==> src/rtl/alarm_pkg.sv <==
// -----------------------------------------------------------------------------
// alarm_pkg
//   Types and helpers shared by the alarm bank and the time-keeping counters.
//   - bcd8_t          : two-digit packed BCD value
//   - BCD_*_MAX/NOON  : wrap limits for hours/minutes and the noon constant
//   - alarm_state_t   : ring controller states
//   - to_12h()        : 24h BCD hour -> {pm_flag, 12h BCD hour}
// -----------------------------------------------------------------------------
package alarm_pkg;

   typedef logic [7:0] bcd8_t;

   localparam bcd8_t BCD_HOUR_MAX = 8'h23;
   localparam bcd8_t BCD_MIN_MAX  = 8'h59;
   localparam bcd8_t BCD_NOON     = 8'h12;

   typedef enum logic [1:0] {
      IDLE   = 2'd0,
      RING   = 2'd1,
      SNOOZE = 2'd2
   } alarm_state_t;

   // Returns {pm, hour}. Midnight shows as 12 AM, noon as 12 PM, and the
   // afternoon hours are folded down by twelve and re-encoded as BCD.
   function automatic logic [8:0] to_12h(input bcd8_t h);
      logic [6:0] bin;
      logic [6:0] r;
      logic [8:0] res;
      bin = 7'(h[7:4]) * 7'd10 + 7'(h[3:0]);
      r   = 7'd0;
      if (bin == 7'd0) begin
         res = {1'b0, BCD_NOON};
      end else if (bin < 7'd12) begin
         res = {1'b0, h};
      end else if (bin == 7'd12) begin
         res = {1'b1, BCD_NOON};
      end else begin
         r = bin - 7'd12;
         if (r >= 7'd10) res = {1'b1, 4'd1, 4'(r - 7'd10)};
         else            res = {1'b1, 4'd0, r[3:0]};
      end
      return res;
   endfunction

endpackage

==> src/rtl/bcd_wrap_inc.sv <==
// -----------------------------------------------------------------------------
// bcd_wrap_inc
//   Combinational two-digit BCD increment; MAX wraps to 8'h00.
//   Ports:
//     d : bcd8_t input value (assumed valid BCD, <= MAX)
//     q : bcd8_t d + 1, or 8'h00 when d == MAX
// -----------------------------------------------------------------------------
module bcd_wrap_inc
   import alarm_pkg::*;
#(
   parameter bcd8_t MAX = 8'h59
) (
   input  bcd8_t d,
   output bcd8_t q
);

   always_comb begin
      q = 8'h00;
      if (d == MAX) begin
         q = 8'h00;
      end else if (d[3:0] == 4'h9) begin
         q = {d[7:4] + 4'd1, 4'h0};
      end else begin
         q = {d[7:4], d[3:0] + 4'd1};
      end
   end

endmodule

==> src/rtl/alarm_bank.sv <==
// -----------------------------------------------------------------------------
// alarm_bank
//   Multi-alarm store with BCD editing, 24h/12h display of the selected alarm,
//   and a ring controller (IDLE/RING, plus SNOOZE when ALARM_SNOOZE_EN is
//   defined; without the macro the Snooze input is ignored).
//   Ports:
//     Clk, RST            : clock, synchronous active-high reset
//     EN, Sel             : edit enable, alarm index for edit/display
//     Btn_Hour, Btn_Min   : debounced levels, rising edge = +1
//     Arm                 : per-alarm arm mask
//     Mode                : 0 = 24h display, 1 = 12h display
//     CurHour, CurMin     : current time (BCD)
//     MinTick             : one-cycle pulse on each minute change
//     Stop, Snooze        : levels, rising edge acts
//     AlertHour/AlertMin  : selected alarm (BCD), APM = PM flag in 12h mode
//     Ring, RingId        : buzzer enable and the alarm that caused it
//     dbg_state           : current ring controller state
// -----------------------------------------------------------------------------
module alarm_bank
   import alarm_pkg::*;
#(
   parameter int N_ALARMS   = 4,
   parameter int SEL_W      = 2,
   parameter int RING_MIN   = 1,
   parameter int SNOOZE_MIN = 5
) (
   input  logic                Clk,
   input  logic                RST,
   input  logic                EN,
   input  logic [SEL_W-1:0]    Sel,
   input  logic                Btn_Hour,
   input  logic                Btn_Min,
   input  logic [N_ALARMS-1:0] Arm,
   input  logic                Mode,
   input  logic [7:0]          CurHour,
   input  logic [7:0]          CurMin,
   input  logic                MinTick,
   input  logic                Stop,
   input  logic                Snooze,
   output logic [7:0]          AlertHour,
   output logic [7:0]          AlertMin,
   output logic                APM,
   output logic                Ring,
   output logic [SEL_W-1:0]    RingId,
   output alarm_state_t        dbg_state
);

   // ---------------------------------------------------------------- edges
   logic hour_q, min_q, stop_q;
   logic hour_edge, min_edge, stop_edge;

   assign hour_edge = Btn_Hour & ~hour_q;
   assign min_edge  = Btn_Min  & ~min_q;
   assign stop_edge = Stop     & ~stop_q;

`ifdef ALARM_SNOOZE_EN
   logic snooze_q, snooze_edge;
   assign snooze_edge = Snooze & ~snooze_q;
`else
   logic snooze_unused;
   assign snooze_unused = Snooze;
`endif

   always_ff @(posedge Clk) begin
      if (RST) begin
         hour_q <= 1'b0;
         min_q  <= 1'b0;
         stop_q <= 1'b0;
`ifdef ALARM_SNOOZE_EN
         snooze_q <= 1'b0;
`endif
      end else begin
         hour_q <= Btn_Hour;
         min_q  <= Btn_Min;
         stop_q <= Stop;
`ifdef ALARM_SNOOZE_EN
         snooze_q <= Snooze;
`endif
      end
   end

   // ---------------------------------------------------------------- storage
   bcd8_t hour_r [N_ALARMS];
   bcd8_t min_r  [N_ALARMS];
   logic  sel_ok;
   bcd8_t sel_hour, sel_min, hour_inc, min_inc;

   // Out-of-range Sel leaves sel_ok low and reads zeros, which also blocks edits.
   always_comb begin
      sel_ok   = 1'b0;
      sel_hour = 8'h00;
      sel_min  = 8'h00;
      for (int i = 0; i < N_ALARMS; i++) begin
         if (Sel == SEL_W'(i)) begin
            sel_ok   = 1'b1;
            sel_hour = hour_r[i];
            sel_min  = min_r[i];
         end
      end
   end

   bcd_wrap_inc #(.MAX(BCD_HOUR_MAX)) u_hour_inc (.d(sel_hour), .q(hour_inc));
   bcd_wrap_inc #(.MAX(BCD_MIN_MAX))  u_min_inc  (.d(sel_min),  .q(min_inc));

   // Minute wrap never carries into the hour; both buttons may land together.
   always_ff @(posedge Clk) begin
      if (RST) begin
         for (int i = 0; i < N_ALARMS; i++) begin
            hour_r[i] <= 8'h00;
            min_r[i]  <= 8'h00;
         end
      end else if (EN) begin
         for (int i = 0; i < N_ALARMS; i++) begin
            if (Sel == SEL_W'(i)) begin
               if (hour_edge) hour_r[i] <= hour_inc;
               if (min_edge)  min_r[i]  <= min_inc;
            end
         end
      end
   end

   // ---------------------------------------------------------------- display
   logic [8:0] h12;

   always_comb begin
      h12       = to_12h(sel_hour);
      AlertMin  = sel_min;
      AlertHour = 8'h00;
      APM       = 1'b0;
      if (sel_ok) begin
         if (Mode) {APM, AlertHour} = h12;
         else      AlertHour        = sel_hour;
      end
   end

   // ---------------------------------------------------------------- match
   logic             match_hit;
   logic [SEL_W-1:0] match_id;
   logic [SEL_W-1:0] ring_id_r, ring_id_n;
   logic             armed;

   // Scan downward so the lowest matching index is the one left standing.
   always_comb begin
      match_hit = 1'b0;
      match_id  = '0;
      for (int i = N_ALARMS - 1; i >= 0; i--) begin
         if (Arm[i] && (hour_r[i] == CurHour) && (min_r[i] == CurMin)) begin
            match_hit = 1'b1;
            match_id  = SEL_W'(i);
         end
      end
   end

   always_comb begin
      armed = 1'b0;
      for (int i = 0; i < N_ALARMS; i++) begin
         if (ring_id_r == SEL_W'(i)) armed = Arm[i];
      end
   end

   // ---------------------------------------------------------------- ring FSM
   alarm_state_t state_r, state_n;
   logic [3:0]   ring_cnt_r, ring_cnt_n;
   logic         ring_r;
`ifdef ALARM_SNOOZE_EN
   logic [3:0]   snz_cnt_r, snz_cnt_n;
`endif

   always_comb begin
      state_n    = state_r;
      ring_cnt_n = ring_cnt_r;
      ring_id_n  = ring_id_r;
`ifdef ALARM_SNOOZE_EN
      snz_cnt_n  = snz_cnt_r;
`endif
      case (state_r)
         IDLE: begin
            if (MinTick && match_hit) begin
               state_n    = RING;
               ring_cnt_n = 4'(RING_MIN);
               ring_id_n  = match_id;
            end
         end
         RING: begin
            // Dismissal (Stop or disarm) outranks snooze and the minute tick.
            if (stop_edge || !armed) begin
               state_n = IDLE;
`ifdef ALARM_SNOOZE_EN
            end else if (snooze_edge) begin
               state_n   = SNOOZE;
               snz_cnt_n = 4'(SNOOZE_MIN);
`endif
            end else if (MinTick) begin
               ring_cnt_n = ring_cnt_r - 4'd1;
               if (ring_cnt_r <= 4'd1) state_n = IDLE;
            end
         end
`ifdef ALARM_SNOOZE_EN
         SNOOZE: begin
            if (stop_edge || !armed) begin
               state_n = IDLE;
            end else if (MinTick) begin
               snz_cnt_n = snz_cnt_r - 4'd1;
               if (snz_cnt_r <= 4'd1) begin
                  state_n    = RING;
                  ring_cnt_n = 4'(RING_MIN);
               end
            end
         end
`endif
         default: state_n = IDLE;
      endcase
   end

   always_ff @(posedge Clk) begin
      if (RST) begin
         state_r    <= IDLE;
         ring_cnt_r <= 4'd0;
         ring_id_r  <= '0;
         ring_r     <= 1'b0;
`ifdef ALARM_SNOOZE_EN
         snz_cnt_r  <= 4'd0;
`endif
      end else begin
         state_r    <= state_n;
         ring_cnt_r <= ring_cnt_n;
         ring_id_r  <= ring_id_n;
         ring_r     <= (state_n == RING);
`ifdef ALARM_SNOOZE_EN
         snz_cnt_r  <= snz_cnt_n;
`endif
      end
   end

   assign Ring      = ring_r;
   assign RingId    = ring_id_r;
   assign dbg_state = state_r;

endmodule

==> config.mk <==
export PLATFORM = ihp-sg13g2
export DESIGN_NAME = alarm_bank
export DESIGN_NICKNAME = d
export VERILOG_FILES = /design/src/rtl/alarm_pkg.sv /design/src/rtl/bcd_wrap_inc.sv /design/src/rtl/alarm_bank.sv
export SDC_FILE = /design/constraint.sdc
export NUM_CORES = 1
export LEC_CHECK = 0
export ABC_AREA = 1
export BUFFER_PORTS_ARGS = -buffer_cell sg13g2_buf_2
export CAP_MARGIN = 10
export CORE_ASPECT_RATIO = 0.7
export CORE_MARGIN = 25
export CORE_UTILIZATION = 65
export CTS_BUF_LIST = sg13g2_buf_16
export DETAILED_ROUTE_END_ITERATION = 8
export PLACE_DENSITY = 0.87
export SLEW_MARGIN = 20
export SYNTH_ARGS = -nofsm -noshare
export SYNTH_HDL_FRONTEND = slang
export SYNTH_HIERARCHICAL = 1
export SYNTH_SLANG_ARGS = --single-unit
export TNS_END_PERCENT = 100
==> constraint.sdc <==
create_clock -name Clk -period 3.2 [get_ports Clk]
set_clock_uncertainty 0.2 [all_clocks]
set_input_delay 0.16 -clock Clk [delete_from_list [all_inputs] [get_ports Clk]]
set_output_delay 0.16 -clock Clk [all_outputs]
set_load 0.02 [all_outputs]
==> out/results.tsv, run 1 <==
stage	metric	value	unit
grt	via count of the first global-routing pass	5907	
worst_setup_path	Worst setup SP type	primary input	
worst_setup_path	Arrival @ worst endpoint	2460	ps
timing	final total negative setup slack	0	ps
synth	Avg Synthesized Cell Area	12.3	µm²
layout	Post-Route Utilization	77.7	%
worst_setup_path	cells traversed along the worst timing path	buf_2 > buf_1 > buf_1 > nor3_1 > nor2_1 > nand2_1 > nand2_2 > nand3_1 > o21ai_1 > nand2_2 > xor2_1 > nor2_2 > nand2_2 > nor2_2 > nor2b_2 > nor2_2 > nand2_2 > nand2_2 > buf_2	
synth	flop and latch count out of synthesis	74	
placed_design	detailed placement HPWL	20.6	mm
die	well-tap cell count	0	
synth	biggest area consumer among synthesized cells	dfrbpq_1	
timing	Max-Slew Margin vs Limit	80.9	%
detailed_routing	total vias in the final route	6189	
clocking	clock network latency to the later pin of the worst-skew pair	220	ps
layout	relative area change from synthesis to final layout	16.7	%
layout	most common cell after layout, fill and taps aside	nand2_1	
worst_setup_path	crit path kind	in2out	
timing	pins over their fanout limit	1	
synth	share of the synthesized area in compound gates (AO/OA/AOI/OAI)	13.6	%
synth	multiplexer share of the synthesized area	0	%
layout	fill cell instance count of the final layout	684	
layout	layout cell share with drive strength beyond 1	11.3	%
clocking	clock-pin slew on the worst setup and hold paths	20	ps
grt	maximum number of pins on one net before global-route repair	17	
detailed_routing	Starting DRT DRC Count	599	
timing	final worst path period need	2820	ps
synth	xor and xnor fraction of the mapped netlist area	5.35	%
placed_design	final weighted congestion of routability-driven global placement	0.557	
worst_setup_path	Critical Path Slowest Stage Cell	nand2_1	
timing	number of failing hold endpoints at the final stage	0	
die	width of the chip	199	µm
worst_setup_path	largest fanout on the critical path	8	
placed_design	Placed Area	0.0109	mm²
die	starting density of the core	66.6	%
detailed_routing	residual DRC count	0	
clocking	sink count of the clock tree	74	
detailed_routing	Initial DRT Pass Iterations	4	
die	vertical die dimension	154	µm
status	failing checks	fanout limit	
clocking	number of gates given a new drive strength after cts	0	
pwr	power density of the placed cells	213	mW/mm²
flow_run	# Max-Cap Violations	0	
synth	count of warnings emitted by yosys	5	
layout	number of nets in the final layout	985	
detailed_routing	sum of routed wire length over all layers	25.7	mm
clocking	hold-fix buffer count after cts	3	
timing	share of the clock period used by the worst path after layout	88.2	%
layout	summed area of non-filler cells in the final layout	0.0117	mm²
detailed_routing	via density per instance	6.46	
layout	area taken by flip-flops and latches	0.00363	mm²
clocking	Max H-tree Level	4	
timing	Max Clk Rate	355	MHz
pwr	peak ir drop on the vdd network	4.79	mV
grt	number of antenna violations at the first check in global routing	0	
synth	main area contributors after synthesis	dfrbpq_1 36%, nand2_1 13%, o21ai_1 7.5%	
die	Floorplan Core Area	0.0151	mm²
synth	basic-gate share of the synthesized area counting and, or, nand and nor cells	35.8	%
grt	leftover overflow at the end of global routing	0	
clocking	clock tree from TritonCTS	built	
grt	first-pass GRT wire length	39.7	mm
clocking	Setup Buffers After CTS	0	
timing	setup repair after global routing missed its margin	no	
synth	Netlist cell types	36	
pwr	standby leakage power	279	nW
worst_hold_path	class of the tightest hold or removal check	in2reg	
die	Die Footprint	0.0306	mm²
synth	post-synthesis sequential area ratio	36.1	%
timing	Slew @ Worst Pin	479	ps
synth	Gate Count Post-Synth	818	
placed_design	count of input and output buffers	50	
layout	diodes inserted	0	
die	num rows	27	
worst_setup_path	cell with the most instances on the worst path	nand2_2	
worst_setup_path	Largest stage delay, worst path	250	ps
timing	total count of max-transition violations in the final report	0	
layout	commonest cells after routing, fill and taps aside	176 x nand2_1, 116 x inv_1, 83 x o21ai_1, 74 x dfrbpq_1, 74 x tiehi	
detailed_routing	antenna-violating nets left	0	
clocking	Max Buffers Root-to-Sink	2	
timing	total setup violations reported at the end of the flow	0	
die	io pins	53	
grt	GRT Total Usage	11.4	%
worst_setup_path	critical path endpoint category	primary output	
detailed_routing	average routed wire per standard cell	26.8	µm
status	outcome	complete, but fails checks	
layout	area of combinational cells with multiple inputs	0.00550	mm²
clocking	CTS Root Buffer Type	buf_16	
worst_setup_path	Worst Path Required	2840	ps
synth	main combinational cell family by area after synthesis	simple AND/OR/NAND/NOR gates	
clocking	number of buffers created by CTS	17	
synth	area fraction of the dominant cell type after synthesis	36.1	%
synth	synthesized cell area	0.0100	mm²
[logic make-up after synthesis]
kind of cell / Yosys count
xor gates and xnor gates: 37
other: 2
DFF: 74
AOI/OAI and AO/OA: 142
and+or+nand+nor: 425
buffers and inverters: 138
[flip-flops by register name, summed over array words and instances (netlist names)]
register	count
stop_q	1
min_r	32
RingId	2
hour_q	1
min_q	1
hour_r	32
dbg_state	1
ring_cnt_r	4
[synthesized netlist by cell type (all sizes together)]
library cell,n
nand2,193
inv,118
o21ai,83
dfrbpq,74
nor2,72
nand3,55
a21oi,30
a22oi,25
nor3,23
xnor2,22
buf,20
nor2b,20
nor4,18
nand2b,17
nand4,17
xor2,15
nand3b,6
a221oi,3
and4,2
a21o,1
or2,1
or3,1
tiehi,1
tielo,1
[power breakdown]
part           internal [mW]  total [mW]  switching, mW
sequential              1.26        1.26        0.00263
clock                  0.770        1.10          0.326
combinational         0.0394       0.142          0.102
total                   2.07        2.50          0.431
[area by class of cell]
cell class,instances,share of cell area (%)
clock buffer,17,6.58
inverter,118,5.67
timing repair buffer,64,4.97
multi-input combinational,604,46.9
clock inverter,6,0.279
tie,75,4.64
sequential,74,30.9
[metrics by stage]
stage	hold WS [ps]	setup slack (ps)	cells	total power [mW]
after floorplan	50.1	1170	891	1.36
after global placement	96.6	647	932	1.40
after detailed placement	107	476	932	1.40
after CTS	4.70	472	958	2.50
after global routing	11.0	173	958	2.56
final	25.3	379	958	2.50
[worst max-delay path: cells and delay by family]
kind,cells,cell delay [ps]
buf+inv,4,570
compound gates,1,130
simple gates,13,1460
xor+xnor,1,120
[metal layers]
metal | GRT usage (%) | up-vias | wire length (µm)
Metal1 | - | 2935 | -
Metal2 | 26.1 | 2823 | 11400
Metal3 | 19.6 | 412 | 12200
Metal4 | 0.334 | 19 | 1980
Metal5 | 0 | - | 121
[final timing paths]
kind                   endpoint         start  slack, ps  depth (start not counted)
setup / recovery   AlertHour[1]        Sel[0]        380                         19
setup reg to reg  ring_cnt_r[1]  hour_r[2][6]       1190                         13
hold reg to reg     min_r[0][3]   min_r[0][3]        120                          2
hold / removal     dbg_state[0]       MinTick         30                          3
(Power assumes the default switching activity.)
==> run 2, diff against run 1 <==
--- a/config.mk
+++ b/config.mk
@@ -6,14 +6,14 @@
 export NUM_CORES = 1
 export LEC_CHECK = 0
 export ABC_AREA = 1
-export BUFFER_PORTS_ARGS = -buffer_cell sg13g2_buf_2
 export CAP_MARGIN = 10
 export CORE_ASPECT_RATIO = 0.7
 export CORE_MARGIN = 25
 export CORE_UTILIZATION = 65
 export CTS_BUF_LIST = sg13g2_buf_16
 export DETAILED_ROUTE_END_ITERATION = 8
-export PLACE_DENSITY = 0.87
+export DONT_BUFFER_PORTS = 1
+export PLACE_DENSITY = 0.83
 export SLEW_MARGIN = 20
 export SYNTH_ARGS = -nofsm -noshare
 export SYNTH_HDL_FRONTEND = slang
==> run 2 against run 1 <==
Compared with the run above: the run still ends with fanout limit unresolved; non-clock buffer count is 52 lower; cell area is 3.8% lower; setup slack better by 160 ps; global-route usage is 0.10 points higher; hold slack hardly changed; routed wire length is 1.3% higher; critical path depth is 4 lower; sequential power hardly changed; first-iteration DRC count is 1.3% higher; combinational power is 20% lower; via count is 4.5% lower; critical path type is now reg2out; largest cell class unchanged.
==> out/results.tsv, run 2 (same netlist as run 1, synthesis figures left out) <==
stage	metric	value	unit
worst_setup_path	Arrival @ worst endpoint	2300	ps
layout	layout cell share with drive strength beyond 1	6.40	%
worst_setup_path	critical path endpoint category	primary output	
timing	final total negative setup slack	0	ps
timing	Fin Hold WS	25.1	ps
status	failing checks	fanout limit	
detailed_routing	residual DRC count	0	
clocking	number of gates given a new drive strength after cts	0	
die	vertical die dimension	154	µm
worst_setup_path	Worst setup SP type	flop	
worst_setup_path	crit path kind	reg2out	
layout	commonest cells after routing, fill and taps aside	176 x nand2_1, 116 x inv_1, 83 x o21ai_1, 74 x dfrbpq_1, 74 x tiehi	
clocking	clock network latency to the later pin of the worst-skew pair	210	ps
detailed_routing	Starting DRT DRC Count	607	
timing	total count of max-transition violations in the final report	0	
die	Die Footprint	0.0306	mm²
worst_setup_path	largest fanout on the critical path	8	
placed_design	count of input and output buffers	0	
detailed_routing	via density per instance	6.52	
clocking	clock tree from TritonCTS	built	
worst_setup_path	Critical Path Slowest Stage Cell	nand2_1	
grt	maximum number of pins on one net before global-route repair	18	
timing	number of failing hold endpoints at the final stage	0	
grt	leftover overflow at the end of global routing	0	
die	Floorplan Core Area	0.0151	mm²
worst_setup_path	Setup crit start	hour_r[2][6]	
placed_design	final weighted congestion of routability-driven global placement	0.563	
clocking	Max Buffers Root-to-Sink	2	
worst_setup_path	depth of the worst register-to-register path	12	
timing	Slew @ Worst Pin	503	ps
worst_setup_path	critical register-to-register path endpoint	ring_cnt_r[1]	
clocking	clock-pin slew on the worst setup and hold paths	20	ps
worst_setup_path	reg-to-reg critical path startpoint	min_r[2][3]	
worst_hold_path	class of the tightest hold or removal check	in2reg	
timing	setup repair after global routing missed its margin	no	
layout	registers with the highest flip-flop counts	hour_r (32), min_r (32), ring_cnt_r (4)	
clocking	number of buffers created by CTS	17	
timing	Max-Slew Margin vs Limit	79.9	%
layout	most common cell after layout, fill and taps aside	nand2_1	
pwr	peak ir drop on the vdd network	11.3	mV
clocking	CTS Root Buffer Type	buf_16	
pwr	power density of the placed cells	219	mW/mm²
timing	final worst path period need	2660	ps
worst_setup_path	cells traversed along the worst timing path	nor2b_1 > nor2_1 > nand2_1 > nand2_2 > nand3_1 > o21ai_1 > nand2_2 > xor2_1 > nor2_2 > nand2_2 > nor2_2 > nor2_2 > inv_2 > nor2_1 > a21oi_1	
clocking	sink count of the clock tree	74	
worst_setup_path	internal reg-to-reg setup slack	1120	ps
clocking	Setup Buffers After CTS	0	
timing	Max Clk Rate	376	MHz
worst_setup_path	capturing instance or port of the critical path	AlertHour[4]	
grt	via count of the first global-routing pass	5720	
flow_run	# Max-Cap Violations	0	
layout	number of nets in the final layout	933	
die	well-tap cell count	0	
timing	pins over their fanout limit	1	
grt	first-pass GRT wire length	40.1	mm
detailed_routing	total vias in the final route	5911	
pwr	standby leakage power	298	nW
die	starting density of the core	66.6	%
worst_setup_path	Largest stage delay, worst path	270	ps
detailed_routing	Initial DRT Pass Iterations	5	
detailed_routing	average routed wire per standard cell	28.7	µm
layout	relative area change from synthesis to final layout	12.3	%
clocking	Max H-tree Level	4	
layout	diodes inserted	0	
status	outcome	complete, but fails checks	
worst_setup_path	Worst Path Required	2840	ps
timing	total setup violations reported at the end of the flow	0	
grt	number of antenna violations at the first check in global routing	0	
detailed_routing	antenna-violating nets left	0	
timing	share of the clock period used by the worst path after layout	83.1	%
detailed_routing	sum of routed wire length over all layers	26.0	mm
die	num rows	27	
grt	GRT Total Usage	11.5	%
die	width of the chip	199	µm
placed_design	detailed placement HPWL	20.8	mm
die	io pins	53	
clocking	hold-fix buffer count after cts	6	
==> run 2: final cells by class <==
| class | count | area, µm² |
|---|---|---|
| inverters | 118 | 664 |
| fillers | 708 | 3810 |
| tie cells | 75 | 544 |
| repair buffers | 12 | 142 |
| clock buffers | 17 | 771 |
| clock inverters | 6 | 32.7 |
| flip-flops and latches | 74 | 3630 |
| multi-input cells | 604 | 5500 |
==> run 2: how the worst min path moves through the flow <==
stage | from | endpoint | slack (ps) | cells past startpoint
final | RST | hour_r[0][4] | 30 | 3
after global routing | RST | hour_r[1][4] | 20 | 3
after CTS | RST | hour_r[1][4] | 0.2 | 3
after detailed placement | RST | dbg_state[0] | 20 | 1
after global placement | RST | dbg_state[0] | 20 | 1
after floorplan | Stop | stop_q | 50 | 1
==> run 2: worst max-delay path: cells and delay by family, from the launching register on <==
family / cells / cell delay, ps
AND/OR/NAND/NOR: 11 / 1340
AO/OA/AOI/OAI: 2 / 320
flip-flops: 1 / 240
XOR/XNOR: 1 / 130
buffers and inverters: 1 / 60
==> run 2: power breakdown <==
group          internal [mW]  total [mW]  switching [mW]
sequential              1.26        1.26         0.00268
combinational         0.0305       0.114          0.0834
clock                  0.771        1.10           0.326
==> run 2: stage by stage <==
step | cells | power (mW) | instance area (µm²) | setup slack (ps) | util, %
floorplan | 891 | 1.36 | 10600 | 1170 | -
global placement | 876 | 1.37 | 10400 | 871 | 68.7
detailed placement | 876 | 1.37 | 10400 | 727 | 68.7
CTS | 905 | 2.47 | 11300 | 592 | 74.7
global route | 906 | 2.52 | 11300 | 374 | 74.7
finish | 906 | 2.47 | 11300 | 539 | 74.7
==> run 2: per-layer routing <==
metal	GRT usage, %	routed length [µm]	up-vias
Metal4	0.392	1820	17
Metal1	-	-	2832
Metal3	19.8	12400	384
Metal2	26.3	11600	2678
Metal5	0	170	-
==> run 3, diff against run 2 <==
--- a/config.mk
+++ b/config.mk
@@ -9,11 +9,11 @@
 export CAP_MARGIN = 10
 export CORE_ASPECT_RATIO = 0.7
 export CORE_MARGIN = 25
-export CORE_UTILIZATION = 65
+export CORE_UTILIZATION = 58
 export CTS_BUF_LIST = sg13g2_buf_16
 export DETAILED_ROUTE_END_ITERATION = 8
 export DONT_BUFFER_PORTS = 1
-export PLACE_DENSITY = 0.83
+export PLACE_DENSITY = 0.79
 export SLEW_MARGIN = 20
 export SYNTH_ARGS = -nofsm -noshare
 export SYNTH_HDL_FRONTEND = slang
==> constraint.sdc (replaced) <==
create_clock -name Clk -period 2.3 [get_ports Clk]
set_clock_uncertainty 0.2 [all_clocks]
set_input_delay 0.115 -clock Clk [delete_from_list [all_inputs] [get_ports Clk]]
set_output_delay 0.115 -clock Clk [all_outputs]
set_load 0.02 [all_outputs]
==> run 3 against run 2 <==
Compared with the run above: the run ends with fanout limit, setup timing unresolved; sequential share of layout area decreased by 0.90 points; die area increased by 8.5%; total power increased by 38%; combinational power increased by 38%; clock power increased by 37%; global-route usage decreased by 1.2 points; hold slack improved by 28 ps; register-to-register slack got worse by 850 ps; routed wire length decreased by 1.3%.
==> out/results.tsv, run 3 (same netlist as run 1, synthesis figures left out) <==
stage	metric	value	unit
status	outcome	complete, but fails checks	
status	failing checks	fanout limit, setup timing	
timing	share of the clock period used by the worst path after layout	103	%
clocking	CTS Root Buffer Type	buf_16	
pwr	fraction of power spent switching nets	16.2	%
grt	global-route Metal4 utilization	0.197	%
grt	first-pass GRT wire length	38.8	mm
grt	grt peak-use layer	Metal2	
worst_setup_path	critical path endpoint category	primary output	
die	starting density of the core	60.6	%
clocking	clock tree from TritonCTS	built	
clocking	Max H-tree Level	4	
clocking	clock network latency to the later pin of the worst-skew pair	220	ps
worst_setup_path	reg-to-reg critical path startpoint	hour_r[1][5]	
pwr	share of total power in combinational logic	4.6	%
layout	Post-Route Utilization	70.5	%
grt	maximum number of pins on one net before global-route repair	19	
timing	number of failing hold endpoints at the final stage	0	
placed_design	detailed placement HPWL	20.3	mm
timing	final total negative setup slack	-186	ps
detailed_routing	Starting DRT DRC Count	410	
timing	total count of max-transition violations in the final report	0	
layout	diodes inserted	0	
grt	leftover overflow at the end of global routing	0	
placed_design	DP Worst Slack	39.7	ps
detailed_routing	wire length on Metal3	12.9	mm
timing	Final Worst Setup Slack	-65.9	ps
die	well-tap cell count	0	
worst_setup_path	Worst Path Required	1990	ps
layout	number of cells in the finished layout apart from fillers	940	
grt	GRT Total Usage	10.3	%
layout	number of nets in the final layout	967	
worst_setup_path	capturing instance or port of the critical path	AlertHour[7]	
layout	summed area of non-filler cells in the final layout	0.0117	mm²
layout	registers with the highest flip-flop counts	hour_r (32), min_r (32), ring_cnt_r (4)	
pwr	sequential share of power	51.4	%
detailed_routing	Initial DRT Pass Iterations	5	
grt	number of antenna violations at the first check in global routing	0	
die	vertical die dimension	160	µm
layout	layout cell share with drive strength beyond 1	11.0	%
detailed_routing	sum of routed wire length over all layers	25.7	mm
pwr	total internal power	2.87	mW
detailed_routing	Metal4 routed WL	1.34	mm
layout	commonest cells after routing, fill and taps aside	163 x nand2_1, 115 x inv_1, 83 x o21ai_1, 74 x tiehi, 63 x dfrbpq_1	
detailed_routing	total vias in the final route	5924	
worst_setup_path	largest fanout on the critical path	4	
pwr	Net Sw Power	555	µW
timing	total setup violations reported at the end of the flow	4	
worst_setup_path	critical register-to-register path endpoint	ring_cnt_r[1]	
layout	most common cell after layout, fill and taps aside	nand2_1	
placed_design	count of input and output buffers	0	
timing	Max Clk Rate	423	MHz
detailed_routing	via density per instance	6.30	
placed_design	Cell Count Post-Placement	880	
clocking	sink count of the clock tree	74	
worst_setup_path	Worst setup SP type	flop	
grt	global-route Metal2 utilization	21.9	%
die	width of the chip	207	µm
worst_setup_path	crit path kind	reg2out	
clocking	Max Buffers Root-to-Sink	2	
layout	relative area change from synthesis to final layout	16.2	%
pwr	clock group share of total power	44.1	%
die	Die Footprint	0.0332	mm²
worst_setup_path	Arrival @ worst endpoint	2050	ps
detailed_routing	residual DRC count	0	
flow_run	# Max-Cap Violations	0	
timing	setup repair after global routing missed its margin	yes	
pwr	PnR Total Power	3.42	mW
worst_setup_path	Setup crit start	hour_r[1][4]	
clocking	number of buffers created by CTS	17	
placed_design	final weighted congestion of routability-driven global placement	0.544	
timing	Max-Slew Margin vs Limit	78.9	%
clocking	clock-pin slew on the worst setup and hold paths	20	ps
timing	pins over their fanout limit	1	
worst_hold_path	class of the tightest hold or removal check	in2reg	
pwr	power density of the placed cells	293	mW/mm²
worst_setup_path	depth of the worst register-to-register path	13	
timing	final worst path period need	2370	ps
die	io pins	53	
detailed_routing	routed length on Metal2	11.3	mm
detailed_routing	antenna-violating nets left	0	
grt	via count of the first global-routing pass	5738	
timing	Slew @ Worst Pin	528	ps
pwr	standby leakage power	369	nW
detailed_routing	average routed wire per standard cell	27.3	µm
grt	Metal3 track utilization from global routing	19.2	%
die	num rows	28	
placed_design	Placed Area	0.0104	mm²
worst_setup_path	internal reg-to-reg setup slack	270	ps
timing	Fin Hold WS	52.8	ps
pwr	peak ir drop on the vdd network	13.2	mV
die	Floorplan Core Area	0.0166	mm²
-- run 3: power by group through the flow --
stage / Sequential (mW) / Combinational, mW / Clock, mW
after floorplan: 1.77 / 0.122 / 0
after global placement: 1.77 / 0.135 / 0
after detailed placement: 1.77 / 0.138 / 0
after CTS: 1.76 / 0.148 / 1.52
after global routing: 1.76 / 0.172 / 1.57
final: 1.76 / 0.157 / 1.51
-- run 3: worst min-delay path by stage --
| stage | start | end | slack [ps] | depth (start not counted) |
|---|---|---|---|---|
| after CTS | Arm[2] | dbg_state[0] | 10 | 5 |
| after floorplan | Stop | stop_q | 5 | 1 |
| after global placement | RST | dbg_state[0] | -20 | 1 |
| final | Arm[2] | dbg_state[0] | 50 | 5 |
| after detailed placement | RST | stop_q | -20 | 1 |
| after global routing | Arm[2] | dbg_state[0] | 50 | 5 |
-- run 3: metal layers --
layer / share of wire, % / vias up
Metal1: - / 2911
Metal2: 44 / 2735
Metal3: 50 / 269
Metal4: 5.2 / 9
Metal5: 0.36 / -
-- run 3: critical path, cell delays in order, from the launching register on --
cell and delay [ps]:
dfrbpq_2 210, nand3_1 160, nand2_2 80, nor2_2 70, nand2_2 40, nand3_1 120
buf_1 100, o21ai_1 40, buf_2 120, nand3_1 130, nand2_1 110, nand2_2 60
nand2_2 60, nand2_2 60, nor2_2 110, nor2b_2 160, nand2_1 60, o21ai_1 130
-- run 3: repair_timing --
action	CTS	global route
pin swaps	12	30
endpoints found under the hold margin	71	0
setup buffers	11	19
hold buffers	5	0
resized for setup	11	25
setup endpoints to repair	6	6
-- run 3: cell type report --
cell class | instances | area, µm²
tie cells | 75 | 544
repair buffers | 46 | 432
fillers | 824 | 4890
multi-input cells | 604 | 5580
flip-flops and latches | 74 | 3650
clock buffers | 17 | 771
inverters | 118 | 666
clock inverters | 6 | 32.7
